$ cat config.mk
export PLATFORM = asap7
export DESIGN_NAME = sram_bus_master
export DESIGN_NICKNAME = d
export VERILOG_FILES = /design/src/rtl/sram_bus_master.sv
export SDC_FILE = /design/constraint.sdc
export NUM_CORES = 1
export LEC_CHECK = 0
export ABC_AREA = 0
export BUFFER_PORTS_ARGS = -buffer_cell BUFx3_ASAP7_75t_R
export CORE_UTILIZATION = 45
export CORNER = TC
export DETAILED_ROUTE_END_ITERATION = 6
export PLACE_DENSITY = 0.85
export SYNTH_ARGS = -nofsm -noshare
export SYNTH_HDL_FRONTEND = slang
export SYNTH_SLANG_ARGS = --single-unit
$ cat constraint.sdc
# times in ps, capacitances in fF
create_clock -name clk -period 680 [get_ports clk]
set_input_delay 34 -clock clk [delete_from_list [all_inputs] [get_ports clk]]
set_output_delay 34 -clock clk [all_outputs]
set_load 1 [all_outputs]
$ cat src/rtl/sram_bus_master.sv
`default_nettype none
// ============================================================================
// Module   : sram_bus_master
// Brief    : Single-transaction asynchronous SRAM bus master with programmable
//            setup / strobe / hold timing; all outputs registered.
// Revision : 1.0 - initial release
// ============================================================================
module sram_bus_master #(
    parameter int DW         = 15,
    parameter int AW         = 11,
    parameter int SETUP_CYC  = 1,
    parameter int STROBE_CYC = 3,
    parameter int HOLD_CYC   = 1
) (
    input  logic          clk,
    input  logic          reset,
    input  logic          req,
    input  logic          rnw,
    input  logic [AW:0]   req_addr,
    input  logic [DW:0]   req_wdata,
    output logic          busy,
    output logic          done,
    output logic [DW:0]   rdata,
    output logic [AW:0]   addr,
    output logic [DW:0]   data_out,
    output logic          data_oe,
    input  logic [DW:0]   data_in,
    output logic          ncs,
    output logic          nwe,
    output logic          noe
);

    localparam logic [1:0] S_IDLE   = 2'd0;
    localparam logic [1:0] S_SETUP  = 2'd1;
    localparam logic [1:0] S_STROBE = 2'd2;
    localparam logic [1:0] S_HOLD   = 2'd3;

    localparam logic [3:0] C_SETUP  = 4'(SETUP_CYC);
    localparam logic [3:0] C_STROBE = 4'(STROBE_CYC);
    localparam logic [3:0] C_HOLD   = 4'(HOLD_CYC);

    logic [1:0]  state_q,    state_d;
    logic [3:0]  cnt_q,      cnt_d;
    logic        rnw_q,      rnw_d;
    logic        busy_q,     busy_d;
    logic        done_q,     done_d;
    logic [DW:0] rdata_q,    rdata_d;
    logic [AW:0] addr_q,     addr_d;
    logic [DW:0] data_out_q, data_out_d;
    logic        data_oe_q,  data_oe_d;
    logic        ncs_q,      ncs_d;
    logic        nwe_q,      nwe_d;
    logic        noe_q,      noe_d;

    logic        last_cyc;
    assign last_cyc = (cnt_q == 4'd1);

    // Output values for the next state are computed here so every pin comes
    // straight from a flop and changes exactly once per state transition.
    always_comb begin
        state_d    = state_q;
        cnt_d      = cnt_q;
        rnw_d      = rnw_q;
        busy_d     = busy_q;
        done_d     = 1'b0;
        rdata_d    = rdata_q;
        addr_d     = addr_q;
        data_out_d = data_out_q;
        data_oe_d  = data_oe_q;
        ncs_d      = ncs_q;
        nwe_d      = nwe_q;
        noe_d      = noe_q;

        case (state_q)
            S_IDLE: begin
                if (req) begin
                    state_d    = S_SETUP;
                    cnt_d      = C_SETUP;
                    rnw_d      = rnw;
                    addr_d     = req_addr;
                    data_out_d = req_wdata;
                    data_oe_d  = ~rnw;
                    ncs_d      = 1'b0;
                    busy_d     = 1'b1;
                end
            end
            S_SETUP: begin
                if (last_cyc) begin
                    state_d = S_STROBE;
                    cnt_d   = C_STROBE;
                    nwe_d   = rnw_q;
                    noe_d   = ~rnw_q;
                end else begin
                    cnt_d = cnt_q - 4'd1;
                end
            end
            S_STROBE: begin
                if (last_cyc) begin
                    state_d = S_HOLD;
                    cnt_d   = C_HOLD;
                    nwe_d   = 1'b1;
                    noe_d   = 1'b1;
                    if (rnw_q) begin
                        rdata_d = data_in;
                    end
                end else begin
                    cnt_d = cnt_q - 4'd1;
                end
            end
            S_HOLD: begin
                if (last_cyc) begin
                    state_d   = S_IDLE;
                    cnt_d     = 4'd0;
                    ncs_d     = 1'b1;
                    data_oe_d = 1'b0;
                    busy_d    = 1'b0;
                    done_d    = 1'b1;
                end else begin
                    cnt_d = cnt_q - 4'd1;
                end
            end
            default: begin
                state_d   = S_IDLE;
                cnt_d     = 4'd0;
                ncs_d     = 1'b1;
                nwe_d     = 1'b1;
                noe_d     = 1'b1;
                data_oe_d = 1'b0;
                busy_d    = 1'b0;
            end
        endcase
    end

    always_ff @(posedge clk) begin
        if (reset) begin
            state_q    <= S_IDLE;
            cnt_q      <= 4'd0;
            rnw_q      <= 1'b0;
            busy_q     <= 1'b0;
            done_q     <= 1'b0;
            rdata_q    <= '0;
            addr_q     <= '0;
            data_out_q <= '0;
            data_oe_q  <= 1'b0;
            ncs_q      <= 1'b1;
            nwe_q      <= 1'b1;
            noe_q      <= 1'b1;
        end else begin
            state_q    <= state_d;
            cnt_q      <= cnt_d;
            rnw_q      <= rnw_d;
            busy_q     <= busy_d;
            done_q     <= done_d;
            rdata_q    <= rdata_d;
            addr_q     <= addr_d;
            data_out_q <= data_out_d;
            data_oe_q  <= data_oe_d;
            ncs_q      <= ncs_d;
            nwe_q      <= nwe_d;
            noe_q      <= noe_d;
        end
    end

    assign busy     = busy_q;
    assign done     = done_q;
    assign rdata    = rdata_q;
    assign addr     = addr_q;
    assign data_out = data_out_q;
    assign data_oe  = data_oe_q;
    assign ncs      = ncs_q;
    assign nwe      = nwe_q;
    assign noe      = noe_q;

endmodule
`default_nettype wire

==> impl_metrics.ini, run 1 <==
[run_status]
status = finished clean

[sta]
period_needed_ps = 344
fin_worst_skew_ps = 6.93
setup_viol = 0
fin_ws_ps = 336
max_freq_mhz = 2910
worst_pin_slew_ps = 265
grt_setup_unrepaired = false
finalCritPeriodShare = 0.505
max_slew_margin = 0.173
tns_ps = 0
drv_slew = 0
hold_viol = 0

[layout]
design_area_um2 = 48.7
antennaDiodeCount = 0
post-route-util = 0.644
final_common_cell = BUFx3
syn_to_final_growth_pct = 40.2
fin_nets = 452
layout_common_cells = BUFx3, DFFHQNx1, INVx1, BUFx2, OA211x2
drive_gt1_frac = 0.599

[power]
leakage_nw = 47.0
power.density_mw_per_mm2 = 5500
total_power_w = 0.000268
vdd_drop_max_mv = 1.60

[critical_path]
rr_endpoint = rdata[1]
critPathTopFamily = simple AND/OR/NAND/NOR gates
worst_ep_arrival_time_ps = 391
path_cells = OR2x2, OR5x1, NAND2x1, OA211x2
r2r-start = state_q[1]
cp_num_buf_inv = 0
cpPeakStageDelay_ps = 139
end_kind = flop
reg2reg_depth = 4
critPathKind = reg -> reg
start_kind = flop
critPathSlowestCell = OR5x1
r2r_slack_ps = 336
worstPathRequired_ps = 727
cp_max_fo = 32

[global_routing]
overflow = 0
grt_usage = 0.0825
grt_max_degree = 49
grt_first_pass_wirelength_um = 1200
grt_pass1_vias = 2734

[floorplanning]
core_area_um2 = 75.6
die-area_um2 = 116
pin_count = 98
die_x_um = 10.8
rows = 32
start_util = 0.459
chipHeight_um = 10.8

[clock_network]
cts_buffers = 9
ctsResizeCount = 0
clock_latency_ps = 62
clock-root-buffer = BUFx2
cts.clk_slew.worst_paths_ps = 29
clockBufferDepth = 2
htree_num_levels = 3
cts_tree = built
clkSinkCount = 57

[yosys]
synth_area_leaders = DFFHQNx1, OA211x2, OR2x2
yosysTopAreaCell = DFFHQNx1
ys_warn_count = 1
mappedNetlistNets = 316
synth_top_cell_area_share = 0.479
yosys.cell_types.count = 25
synth.avg_cell_area_um2 = 0.130
yosys_register_bits = 57
syn-cell-area_um2 = 34.7
synthesis.instances = 268
yosysSeqAreaShare = 0.479

[route]
drtIter0Drc = 87
drc = 0
drt-pass1-iter-count = 4
drt-wirelength-per-cell_um = 1.59
routed_via_density = 5.96
wl_um = 754
ant_nets = 0
via_count = 2820

[min_path]
hold_depth = 4
hold-path-endpoint = data_oe
hold_class = in -> reg
min-delay-start = rnw

[flow_run]
cap_viol_max_count = 0

[placed_design]
placed_cell_area_um2 = 43.3
post-place-ws_ps = 340
place.gp.congestion = 0.514
io_buffers = 97
hpwl_um = 522
==> layout make-up <==
cell class / count / area (µm²)
fill: 355 / 26.9
sequential: 57 / 16.6
multi-input combinational: 137 / 13.9
timing repair buffer: 143 / 11.8
inverter: 56 / 2.45
tap: 64 / 1.87
clock buffer: 14 / 1.84
clock inverter: 2 / 0.146
==> routing by layer <==
metal | vias to the layer above | track usage | share of wire | routed length [µm]
M1 | 1144 | - | - | -
M2 | 1438 | 0.165 | 0.36 | 274
M3 | 179 | 0.159 | 0.45 | 339
M4 | 59 | 0.0421 | 0.11 | 84
M5 | 0 | 0.0396 | 0.074 | 56
M6 | 0 | 0 | 0 | 0
M7 | - | 0 | 0 | 0
==> worst max path at each step <==
| stage | start | end | slack, ps | cells after the start |
|---|---|---|---|---|
| floorplan | state_q[1] | rdata[12] | 435 | 7 |
| global placement | state_q[1] | rdata[15] | 346 | 4 |
| detailed placement | state_q[0] | rdata[5] | 340 | 4 |
| CTS | state_q[1] | rdata[5] | 338 | 4 |
| global route | state_q[0] | rdata[11] | 325 | 4 |
| finish | state_q[1] | rdata[1] | 336 | 4 |
==> state kept, by name, indices dropped and copies added (netlist names), 2 cells and up <==
name / flops
addr: 12
cnt_q: 4
data_out: 16
rdata: 16
state_q: 2
==> worst register-to-register path: stages, from the launching register on <==
cell and delay (ps):
DFFHQNx1 81, OR2x2 36, OR5x1 139, NAND2x1 42
OA211x2 33
==> power breakdown <==
group | internal, W | total [W] | switching [W] | leakage [nW]
clock network | 0.0000502 | 0.0000877 | 0.0000375 | 2.54
logic | 0.0000384 | 0.0000633 | 0.0000248 | 31.7
registers | 0.000111 | 0.000117 | 0.00000532 | 12.7
==> Yosys cell counts (all sizes together) <==
| cell | count |
|---|---|
| INV | 56 |
| XOR2 | 1 |
| NOR2 | 5 |
| OA21 | 6 |
| OR3 | 5 |
| AND4 | 1 |
| OR4 | 4 |
| AO21 | 5 |
| AND3 | 4 |
| BUF | 18 |
| AND2 | 2 |
| AND5 | 1 |
| DFFHQN | 57 |
| AOI21 | 2 |
| AO221 | 1 |
| OR2 | 29 |
| OR5 | 2 |
| OA211 | 46 |
| NAND2 | 20 |
| OAI21 | 2 |
| MAJ | 1 |
==> through the flow <==
stage | hold WS (ps) | instances
3_5_place_dp | 58.8 | 411
3_3_place_gp | 58.3 | 411
4_1_cts | 0.231 | 472
5_1_grt | 0.291 | 473
2_1_floorplan | 42.5 | 268
6_report | 5.24 | 473
==> cells by family after synthesis <==
family / share of synthesized area
buffers and inverters: 0.121
adder cells (fa/ha/maj): 0.00420
XOR/XNOR: 0.00462
AND/OR/NAND/NOR: 0.189
AO/OA/AOI/OAI: 0.202
flip-flops: 0.479
==> what timing repair did <==
action,CTS,global route
endpoints found under the hold margin,49,1
hold buffers,45,1
setup buffers,0,0
No activity file was read; power rests on OpenSTA's default activity.
==> run 2: changes to the inputs <==
--- a/config.mk
+++ b/config.mk
@@ -10,7 +10,7 @@
 export CORE_UTILIZATION = 45
 export CORNER = TC
 export DETAILED_ROUTE_END_ITERATION = 6
-export PLACE_DENSITY = 0.85
+export PLACE_DENSITY = 0.87
 export SYNTH_ARGS = -nofsm -noshare
 export SYNTH_HDL_FRONTEND = slang
 export SYNTH_SLANG_ARGS = --single-unit
==> constraint.sdc (replaced) <==
# times in ps, capacitances in fF
create_clock -name clk -period 280 [get_ports clk]
set_input_delay 14 -clock clk [delete_from_list [all_inputs] [get_ports clk]]
set_output_delay 14 -clock clk [all_outputs]
set_load 1 [all_outputs]
==> run 2 against run 1 <==
  * Design area increased by 9.7%
  * Global-route usage increased by 1.3 points
  * Total power increased to 2.6 times the previous value
  * Fmax increased by 34%
  * Non-clock buffer count increased by 59
  * Clock power increased to 2.6 times the previous value
  * Utilization increased by 6.3 points
  * Sequential share of layout area decreased by 3.0 points
  * Largest power group unchanged
  * Critical path depth increased by 4
  * Combinational power increased to 2.7 times the previous value
  * Wire length increased by 16%
==> impl_metrics.ini, run 2 (synthesized netlist as in run 1, its figures left out) <==
[floorplanning]
start_util = 0.459
die_x_um = 10.8
core_area_um2 = 75.6
die-area_um2 = 116
rows = 32
pin_count = 98
chipHeight_um = 10.8

[critical_path]
critPathSlowestCell = DFFHQNx1
worst_ep_arrival_time_ps = 310
critPathKind = reg -> reg
worstPathRequired_ps = 333
rr_endpoint = data_oe
cpPeakStageDelay_ps = 59
reg2reg_depth = 8
end_kind = flop
r2r_slack_ps = 23
cp_max_fo = 10
path_cells = BUFx3, AND2x2, NAND2x1, BUFx3, OR3x1, BUFx2, NAND2x1, BUFx2
r2r-start = state_q[1]
start_kind = flop

[clock_network]
cts_setup_buffers = 0
clock_latency_ps = 61
cts_tree = built
cts_buffers = 9
htree_num_levels = 3
clockBufferDepth = 2
clkSinkCount = 57
cts.clk_slew.worst_paths_ps = 30
clock-root-buffer = BUFx2

[placed_design]
io_buffers = 97
place.gp.congestion = 0.508
hpwl_um = 548
placed_cell_area_um2 = 44.2

[min_path]
hold-path-endpoint = state_q[0]
hold_depth = 4
min-delay-start = req
hold_class = in -> reg

[route]
drt-pass1-iter-count = 3
wl_um = 874
drc = 0
ant_nets = 0
routed_via_density = 5.97
via_count = 3176
dr_wl_m3_um = 424
drt-wirelength-per-cell_um = 1.64
drtIter0Drc = 89
wl_m2_um = 302
dr_wl_m4_um = 86

[layout]
antennaDiodeCount = 0
syn_to_final_growth_pct = 53.8
design_area_um2 = 53.4
fill_cells = 338
post-route-util = 0.706
layout_common_cells = BUFx2, BUFx3, DFFHQNx1
final_common_cell = BUFx2
drive_gt1_frac = 0.650
fin_nets = 511

[sta]
tns_ps = 0
max_freq_mhz = 3890
drv_slew = 0
hold_viol = 0
max_slew_margin = 0.695
worst_pin_slew_ps = 97.5
fin_worst_skew_ps = 4.90
grt_setup_unrepaired = false
finalCritPeriodShare = 0.917
period_needed_ps = 257
setup_viol = 0

[global_routing]
grt_pass1_vias = 3158
overflow = 0
grt_first_pass_wirelength_um = 1390
grt_max_degree = 34
grt_usage = 0.0952

[flow_run]
cap_viol_max_count = 0

[power]
power.density_mw_per_mm2 = 12900
vdd_drop_max_mv = 3.99
leakage_nw = 52.3

[run_status]
status = finished clean
[run 2: cell types whose count changed in the layout (fill, tap and decap cells not counted), sizes merged]
cell | before | now
BUF | 157 | 217
INV | 58 | 57
[run 2: how the worst max path moves through the flow]
stage / to / slack (ps) / startpoint / cells after the start
after floorplan: rdata[12] / 35 / state_q[1] / 7
after detailed placement: rdata[8] / 37 / cnt_q[2] / 5
after global routing: data_oe / 16 / state_q[1] / 8
after global placement: rdata[7] / 41 / cnt_q[2] / 5
final: data_oe / 23 / state_q[1] / 8
after CTS: data_oe / 24 / state_q[1] / 8
[run 2: layout make-up]
class	instances	area, µm²	area share
Timing Repair Buffer	202	16.4	0.307
Inverter	56	2.45	0.0459
Tap cell	64	1.87	0.0350
Sequential cell	57	16.6	0.311
Clock inverter	1	0.0729	0.00137
Multi-Input combinational cell	137	13.9	0.260
Clock buffer	15	2.08	0.0391
[run 2: power breakdown]
part / total (W) / switching, W / internal (W)
logic: 0.000174 / 0.0000679 / 0.000106
clock network: 0.000231 / 0.0000929 / 0.000138
registers: 0.000282 / 0.0000117 / 0.000270
[run 2: per-stage QoR]
step	instances	hold WS, ps	setup WS, ps	power [W]
3_3_place_gp	420	38.3	40.7	0.000438
4_1_cts	532	3.62	23.9	0.000685
5_1_grt	532	2.20	15.7	0.000704
2_1_floorplan	268	22.5	35.2	0.000390
6_report	532	4.94	23.1	0.000687
3_5_place_dp	420	38.8	36.6	0.000440
[run 2: what timing repair did]
item,CTS,global route
hold buffers,96,0
gates resized for setup,0,0
endpoints found under the hold margin,55,0
[run 2: critical path: cells and delay by family (launching register included)]
kind          cells  cell delay [ps]
buf+inv           4               96
flops             1               59
simple gates      4               92
[run 2: per-layer routing]
layer  vias up  share of wire  GRT usage
M7           -              0          0
M6           0              0          0
M5           0          0.069     0.0463
M4          70          0.098     0.0339
M3         197           0.49      0.196
M2        1647           0.35      0.189
M1        1262              -          -
==> run 3: changes to the inputs <==
--- a/config.mk
+++ b/config.mk
@@ -5,12 +5,12 @@
 export SDC_FILE = /design/constraint.sdc
 export NUM_CORES = 1
 export LEC_CHECK = 0
-export ABC_AREA = 0
+export ABC_AREA = 1
 export BUFFER_PORTS_ARGS = -buffer_cell BUFx3_ASAP7_75t_R
 export CORE_UTILIZATION = 45
 export CORNER = TC
 export DETAILED_ROUTE_END_ITERATION = 6
-export PLACE_DENSITY = 0.87
+export PLACE_DENSITY = 0.83
 export SYNTH_ARGS = -nofsm -noshare
 export SYNTH_HDL_FRONTEND = slang
 export SYNTH_SLANG_ARGS = --single-unit
==> constraint.sdc (replaced) <==
# times in ps, capacitances in fF
create_clock -name clk -period 300 [get_ports clk]
set_input_delay 15 -clock clk [delete_from_list [all_inputs] [get_ports clk]]
set_output_delay 15 -clock clk [all_outputs]
set_load 1 [all_outputs]
==> run 3 against run 2 <==
  * Design area is 12% higher
  * Die area is 12% higher
  * Combinational power is 2% lower
  * Largest cell class is now non-clock buffers
  * Utilization is 1.0 points lower
==> impl_metrics.ini, run 3 <==
[floorplanning]
pin_count = 98
chipHeight_um = 11.4
start_util = 0.462
core_area_um2 = 85.8
die-area_um2 = 130
die_x_um = 11.4
rows = 34

[layout]
fin_nets = 564
antennaDiodeCount = 0
regArea_um2 = 16.6
layout_common_cells = BUFx2, BUFx3, INVx1
fin_cells = 589
final_common_cell = BUFx2
multi_input_area_um2 = 16.9
fill_cells = 376
design_area_um2 = 59.7
syn_to_final_growth_pct = 50.5
drive_gt1_frac = 0.488

[route]
wl_um = 947
drt-pass1-iter-count = 3
drtIter0Drc = 30
drt-wirelength-per-cell_um = 1.61
dr_wl_m3_um = 499
dr_wl_m4_um = 92
routed_via_density = 5.53
ant_nets = 0
top_layer = M5
via_count = 3258
drc = 0
wl_m2_um = 311

[critical_path]
critPathSlowestCell = DFFHQNx1
cpPeakStageDelay_ps = 71
worst_ep_arrival_time_ps = 309
start_kind = flop
end_kind = flop
worstPathRequired_ps = 354
path_cells = NAND2x1, NOR2x2, BUFx3, NAND3x1, AOI21x1
critPathKind = reg -> reg
cp_max_fo = 14

[placed_design]
hpwl_um = 563
dp_cells = 454
io_buffers = 97
post-place-ws_ps = 52.0
placed_cell_area_um2 = 48.8
place.gp.congestion = 0.500

[flow_run]
cap_viol_max_count = 0

[power]
leakage_nw = 54.7
vdd_drop_max_mv = 3.70
power.density_mw_per_mm2 = 11000

[sta]
max_slew_margin = 0.683
finalCritPeriodShare = 0.849
period_needed_ps = 255
fin_worst_skew_ps = 5.05
drv_slew = 0
grt_setup_unrepaired = false
worst_pin_slew_ps = 102
hold_viol = 0
worst_hold_slack_ps = 4.12
fin_ws_ps = 45.2
setup_viol = 0
max_freq_mhz = 3930
tns_ps = 0

[run_status]
status = finished clean

[min_path]
hold_class = in -> reg

[yosys]
yosysTopAreaCell = DFFHQNx1
synth.avg_cell_area_um2 = 0.133
synthesis.instances = 298
ys_async_sr_fraction = 0
synth_area_leaders = DFFHQNx1, OAI22x1, INVx1
syn-cell-area_um2 = 39.7
synth_top_cell_area_share = 0.419
yosys_register_bits = 57
yosys_most_used_dff = DFFHQNx1
synth_commonest_cells = INVx1, DFFHQNx1, OAI22x1
yosys.cell_types.count = 25
yosysSeqAreaShare = 0.419
synth_most_common_cell = INVx1
mappedNetlistNets = 346
ys_warn_count = 1

[clock_network]
clkSinkCount = 57
cts_tree = built
cts_buffers = 9
htree_num_levels = 3
clock_latency_ps = 61
cts.clk_slew.worst_paths_ps = 31
cts_setup_buffers = 0
clockBufferDepth = 2
clock-root-buffer = BUFx2

[global_routing]
grt_first_pass_wirelength_um = 1450
grt_max_degree = 30
overflow = 0
grt_pass1_vias = 3206
grt_usage = 0.0894
[run 3: logic make-up (layout without fill, tap and decap cells)]
group | count (synthesis) | after routing | share of synthesized area
buffers and inverters | 104 | 327 | 0.154
AO/OA/AOI/OAI | 79 | 79 | 0.251
AND/OR/NAND/NOR | 58 | 58 | 0.176
flip-flops | 57 | 57 | 0.419
[run 3: routing by layer]
layer | up-vias | track usage
M7 | - | 0
M6 | 0 | 0
M5 | 0 | 0.0384
M4 | 55 | 0.0364
M3 | 192 | 0.186
M2 | 1650 | 0.174
M1 | 1361 | -
[run 3: cell type report]
type / instances / area share
Timing Repair Buffer: 224 / 0.303
Multi-Input combinational cell: 137 / 0.284
Sequential cell: 57 / 0.278
Inverter: 87 / 0.0647
Clock buffer: 15 / 0.0357
Tap cell: 68 / 0.0332
Clock inverter: 1 / 0.00122
[run 3: stage by stage]
step | power [W] | utilization
2_1_floorplan | 0.000381 | -
3_3_place_gp | 0.000415 | 0.569
3_5_place_dp | 0.000417 | 0.569
4_1_cts | 0.000650 | 0.682
5_1_grt | 0.000673 | 0.696
6_report | 0.000656 | 0.696
[run 3: where the power goes]
group / switching, W / internal, W
Sequential: 0.0000161 / 0.000249
Clock: 0.0000864 / 0.000134
Combinational: 0.0000918 / 0.0000785
Total: 0.000194 / 0.000461
[run 3: what timing repair did]
item                      4_1_cts  5_1_grt
gates resized for setup         0        0
hold buffers                  102       17
hold endpoints to repair       51       17
[run 3: worst max-delay path: cells and delay by family, from the launching register on]
kind | cells | cell delay, ps
buffers and inverters | 1 | 49
AND/OR/NAND/NOR | 3 | 109
flip-flops | 1 | 71
AO/OA/AOI/OAI | 1 | 12
[run 3: final timing paths]
| path | start | to | slack [ps] | cells after the start |
|---|---|---|---|---|
| max | cnt_q[1] | rdata[13] | 45 | 5 |
| min | req_addr[8] | addr[8] | 4 | 5 |
| max reg2reg | cnt_q[1] | rdata[13] | 45 | 5 |
| min reg2reg | addr[3] | addr[3] | 50 | 1 |
